[src/rtl/memory_arbiter_pkg.sv]
// memory_arbiter_pkg: shared FSM state type and requester indices for memory_arbiter.
package memory_arbiter_pkg;
  typedef enum logic {ST_IDLE, ST_CLEAR} state_t;
  localparam logic REQ0 = 1'b0;
  localparam logic REQ1 = 1'b1;
endpackage

[src/rtl/memory_arbiter_rr.sv]
// memory_arbiter_rr: two-input arbitration core, pointer names the requester preferred on conflict.
module memory_arbiter_rr
  import memory_arbiter_pkg::*;
(
  input  logic       en,
  input  logic [1:0] req,
  input  logic       ptr,
  output logic [1:0] gnt
);
  always_comb begin
    gnt[REQ0] = en && req[REQ0] && (!req[REQ1] || ptr == REQ0);
    gnt[REQ1] = en && req[REQ1] && (!req[REQ0] || ptr == REQ1);
  end
endmodule

[src/rtl/memory_arbiter.sv]
// memory_arbiter: two-requester arbiter and clear sequencer in front of a single-port RAM.
// Define MEMORY_ARBITER_RR_EN for round-robin arbitration; fixed priority (requester 0) otherwise.
module memory_arbiter
  import memory_arbiter_pkg::*;
#(
  parameter int DATA_WIDTH = 8,
  parameter int ADDRESS_WIDTH = 10,
  parameter logic [DATA_WIDTH-1:0] CLEAR_VALUE = '0
) (
  input  logic                     clk,
  input  logic                     rst_n,
  input  logic                     req0,
  input  logic                     req1,
  input  logic                     we0,
  input  logic                     we1,
  input  logic [ADDRESS_WIDTH-1:0] addr0,
  input  logic [ADDRESS_WIDTH-1:0] addr1,
  input  logic [DATA_WIDTH-1:0]    wdata0,
  input  logic [DATA_WIDTH-1:0]    wdata1,
  output logic                     gnt0,
  output logic                     gnt1,
  output logic                     rvalid0,
  output logic                     rvalid1,
  output logic [DATA_WIDTH-1:0]    rdata,
  input  logic                     clr_start,
  output logic                     clr_busy,
  output logic [ADDRESS_WIDTH-1:0] mem_addr,
  output logic [DATA_WIDTH-1:0]    mem_data_in,
  output logic                     mem_write,
  input  logic [DATA_WIDTH-1:0]    mem_data_out
);
  state_t state;
  logic [ADDRESS_WIDTH-1:0] cnt, addr_q;
  logic [DATA_WIDTH-1:0] data_q;
  logic [1:0] gnt;
  logic ptr;
`ifdef MEMORY_ARBITER_RR_EN
  always_ff @(posedge clk or negedge rst_n)
    if (!rst_n) ptr <= REQ0;
    else ptr <= gnt[REQ0] ? REQ1 : gnt[REQ1] ? REQ0 : ptr;
`else
  assign ptr = REQ0;
`endif
  memory_arbiter_rr u_rr (
    .en (state == ST_IDLE && !clr_start),
    .req({req1, req0}),
    .ptr(ptr),
    .gnt(gnt)
  );
  assign gnt0 = gnt[REQ0];
  assign gnt1 = gnt[REQ1];
  assign clr_busy = state == ST_CLEAR;
  assign rdata = mem_data_out;
  assign mem_write = clr_busy || (gnt0 && we0) || (gnt1 && we1);
  // Idle cycles replay the last driven address/data so the RAM bus stays quiet.
  assign mem_addr = clr_busy ? cnt : gnt0 ? addr0 : gnt1 ? addr1 : addr_q;
  assign mem_data_in = clr_busy ? CLEAR_VALUE : gnt0 ? wdata0 : gnt1 ? wdata1 : data_q;
  always_ff @(posedge clk or negedge rst_n) begin
    if (!rst_n) begin
      state   <= ST_IDLE;
      cnt     <= '0;
      addr_q  <= '0;
      data_q  <= '0;
      rvalid0 <= 1'b0;
      rvalid1 <= 1'b0;
    end else begin
      addr_q  <= mem_addr;
      data_q  <= mem_data_in;
      rvalid0 <= gnt0 && !we0;
      rvalid1 <= gnt1 && !we1;
      if (state == ST_IDLE) begin
        cnt <= '0;
        if (clr_start) state <= ST_CLEAR;
      end else begin
        cnt <= cnt + 1'b1;
        if (&cnt) state <= ST_IDLE;
      end
    end
  end
endmodule

[config.mk]
export PLATFORM = ihp-sg13g2
export DESIGN_NAME = memory_arbiter
export DESIGN_NICKNAME = d
export VERILOG_FILES = /design/src/rtl/memory_arbiter_pkg.sv /design/src/rtl/memory_arbiter_rr.sv /design/src/rtl/memory_arbiter.sv
export SDC_FILE = /design/constraint.sdc
export NUM_CORES = 1
export LEC_CHECK = 0
export BUFFER_PORTS_ARGS = -buffer_cell sg13g2_buf_4
export CAP_MARGIN = 20
export CORE_MARGIN = 18
export CORE_UTILIZATION = 53
export DETAILED_ROUTE_END_ITERATION = 8
export PLACE_DENSITY = 0.87
export SLEW_MARGIN = 20
export SYNTH_ARGS = -nofsm -noshare
export SYNTH_HDL_FRONTEND = slang
export SYNTH_SLANG_ARGS = --single-unit
[constraint.sdc]
create_clock -name clk -period 2.71 [get_ports clk]
set_clock_uncertainty 0.2 [all_clocks]
set_input_delay 0.271 -clock clk [delete_from_list [all_inputs] [get_ports clk]]
set_output_delay 0.271 -clock clk [all_outputs]
set_load 0.05 [all_outputs]
==> impl_summary.txt <==
----------------------------------------------------
[Setup path]
  Worst setup SP type ... flip-flop
  Start point of the critical path ... clr_busy
  Maximum fanout along the worst path ... 6
  Critical Path AT ... 1.34 ns
  R2r startpoint ... clr_busy
  Worst setup path category ... flip-flop to output port
  Critical path endpoint category ... output port
  Worst EP required ... about 2.2 ns

[Power]
  Total power ... 0.00135 W
  VDD IR-drop max ... 8.52 mV
  Reported leakage power ... 134 nW
  Total power divided by cell area ... 325 nW/µm²

[Hold path]
  Class of the tightest hold or removal check ... primary input to async pin

[Logic synthesis]
  Cell area after synthesis ... 3120 µm²
  Part of the Yosys area used for sequential elements ... 48.7%
  Average size of a mapped cell ... between 15 and 20 µm²
  Synth Instances ... 193
  Predominant post-synthesis flop cell ... dfrbpq_1
  Flip-flop and latch count after synthesis ... 31
  Synth unique cells ... 28
  Post-synth top area cell ... dfrbpq_1
  Syn_nets ... 244
  Largest cells by area after synthesis ... dfrbpq_1 49%, a22oi_1 6.6%, nor2_1 5.8%
  Share of the synthesized area in the top cell type ... 48.7%
  Yosys warning total ... 1

[Layout]
  Final cell count without fillers ... 269
  Layout cell share with drive strength beyond 1 ... 29.4%
  Area delta synth->final ... 33.6%
  Number of filler instances in the final layout ... 267
  Count of nets after finishing ... between 300 and 400
  # diodes ... 0

[Global routing]
  GRT Overall Usage ... about 8.2%
  Maximum number of pins on one net before global-route repair ... 9
  Vias in the first global route ... 1682
  Antenna violations before repair ... 0
  Wire length of the first global-routing pass ... between 10000 and 15000 µm
  Grt total ovfl ... 0

[Clock tree]
  Post-CTS resize count ... 0
  Total clock buffers created by CTS ... 9
  Latest clock arrival within the worst-skew pair ... 0.22 ns
  CTS tree ... built
  H-tree levels ... 3
  Clock transition at the register clock pins on the worst setup and hold paths after CTS ... about 0.04 ns
  Buffers from clock root to sink, at most ... 2
  Cell at the root of the clock tree ... buf_4
  Number of sinks driven by the clock tree ... 31
  Number of buffers inserted to repair setup after CTS ... 0

[Placed design]
  Count of input and output buffers ... 66
  Routability-driven placement congestion ratio ... between 0.4 and 0.5
  HPWL after DPL ... 5900 µm
  Placed Cells ... roughly 260

[Flow run]
  Number of violations of the max-capacitance limit ... 0

[Timing]
  Max Clk Rate ... about 550 MHz
  Number of pins with negative max-slew slack in the final report ... 0
  Endpoints failing setup ... 0
  Tcrit/Tclk final ... between 60% and 70%
  Final-layout setup total negative slack ... 0 ns
  Period minus WS final ... 1.81 ns
  Slew @ Worst Pin ... 0.258 ns
  Number of hold-slack violations in the final timing report ... 0
  RSZ-0062 raised after global routing ... false
  Max-fanout violation count ... 0
  Worst rel slew slack ... 89.7%

[Route]
  Count of unresolved DRC violations after routing ... 0
  Remaining antenna violation count ... 0
  Number of optimization iterations in the first detailed-route pass ... 4
  Post-detailed-route wirelength per cell ... between 20 and 30 µm
  Number of DRC markers after the initial detailed-route iteration ... 84
  Overall routed net length ... between 7000 and 8000 µm
  Total number of vias ... 1614
  Vias/cell ... 6.00

[Die]
  Starting Density ... 54.0%
  Number of rows created at floorplan ... 20
  Number of top-level pins ... 83
  Floorplan die height ... between 100 and 150 µm
  Overall die area ... 12700 µm²
  Count of inserted tapcells ... 0
  Placeable core area ... 5770 µm²
  Die Span X ... between 100 and 150 µm

[Status]
  Outcome ... finished, final reports clean

----------------------------------------------------
[routing by layer]
layer	up-vias	GRT usage (%)	wire length [µm]
Metal5	-	0	0
Metal4	0	0	184
Metal3	50	12.4	3120
Metal2	730	21.5	3850
Metal1	834	-	-
[registers in the layout, summed over array words and instances, names as in the netlist]
signal / cells
data_q: 8
rvalid0: 1
rvalid1: 1
clr_busy: 1
addr_q: 10
cnt: 10
[through the flow]
stage                     hold WS (ns)  setup WS (ns)  util, %  cell area (µm²)
final                           0.0463          0.901     72.2             4160
after CTS                       0.0445          0.920     72.2             4160
after global routing            0.0293          0.780     72.2             4160
after floorplan                 0.0960          0.736        -             3120
after detailed placement         0.107           1.06     69.2             4000
after global placement           0.103           1.08     69.2             4000
[worst max-delay path: stages, from the launching register on]
cell and delay, ns:
dfrbpq_1 0.24, nor2_2 0.10, nand3b_1 0.13, buf_1 0.14
nor2_1 0.05, nor4_1 0.24, buf_4 0.21
[synth_stat cells (all sizes together) (2+ instances only)]
library cell	instances
nand2	3
mux2	5
nor2	27
and2	18
xnor2	7
o21ai	10
nand3b	3
nor2b	5
or2	5
a22oi	19
nand3	2
xor2	2
dfrbpq	31
inv	10
buf	21
a221oi	3
a21oi	8
nor4	5
nor3	4
nand4	3
[timing repair]
item,CTS,global route
endpoints found under the setup margin,0,0
hold endpoints to repair,2,0
hold buffers,2,0
[where the power goes]
part | switching (W) | total (W) | internal [W]
Sequential | 0.0000500 | 0.000796 | 0.000746
Combinational | 0.000171 | 0.000332 | 0.000161
Clock | 0.000105 | 0.000227 | 0.000122
[final cells by class]
type,instances,area (µm²),share of cell area (%)
sequential,31,1520,36.5
multi-input combinational,131,1330,31.9
timing repair buffer,87,1130,27.1
clock buffer,9,131,3.14
inverter,10,54.4,1.31
clock inverter,1,5.44,0.131
[layout by cell type (no fill, tap or decap), drive strengths merged]
master,instances
xor2,2
nor4,5
a22oi,19
nor2b,5
inv,11
dlygate4sd3,2
xnor2,7
nand3b,3
nor3,4
buf,94
nand3,2
a21oi,8
nor2,27
o21ai,10
nand2,3
or2,5
dfrbpq,31
nand2b,1
and2,18
a221oi,3
and4,1
nand4,3
mux2,5
[worst paths after layout]
path | endpoint | slack (ns) | cells after the start
min reg2reg | data_q[4] | 0.11 | 2
max reg2reg | data_q[1] | 1.41 | 5
min | cnt[2] | 0.05 | 1
min in group clk | data_q[5] | 0.05 | 3
max | mem_data_in[1] | 0.90 | 6
max in group asynchronous | data_q[6] | 1.77 | 3
[kinds of logic (layout without fill, tap and decap cells)]
group                     Yosys count  in the layout  share of synthesized area [%]
and+or+nand+nor                    77             77                           22.1
AOI/OAI and AO/OA                  40             40                           13.3
DFF                                31             31                           48.7
buffers and inverters              31            107                           8.73
xor gates and xnor gates            9              9                           4.19
muxes                               5              5                           2.97
Power figures use the tool's default switching activity.
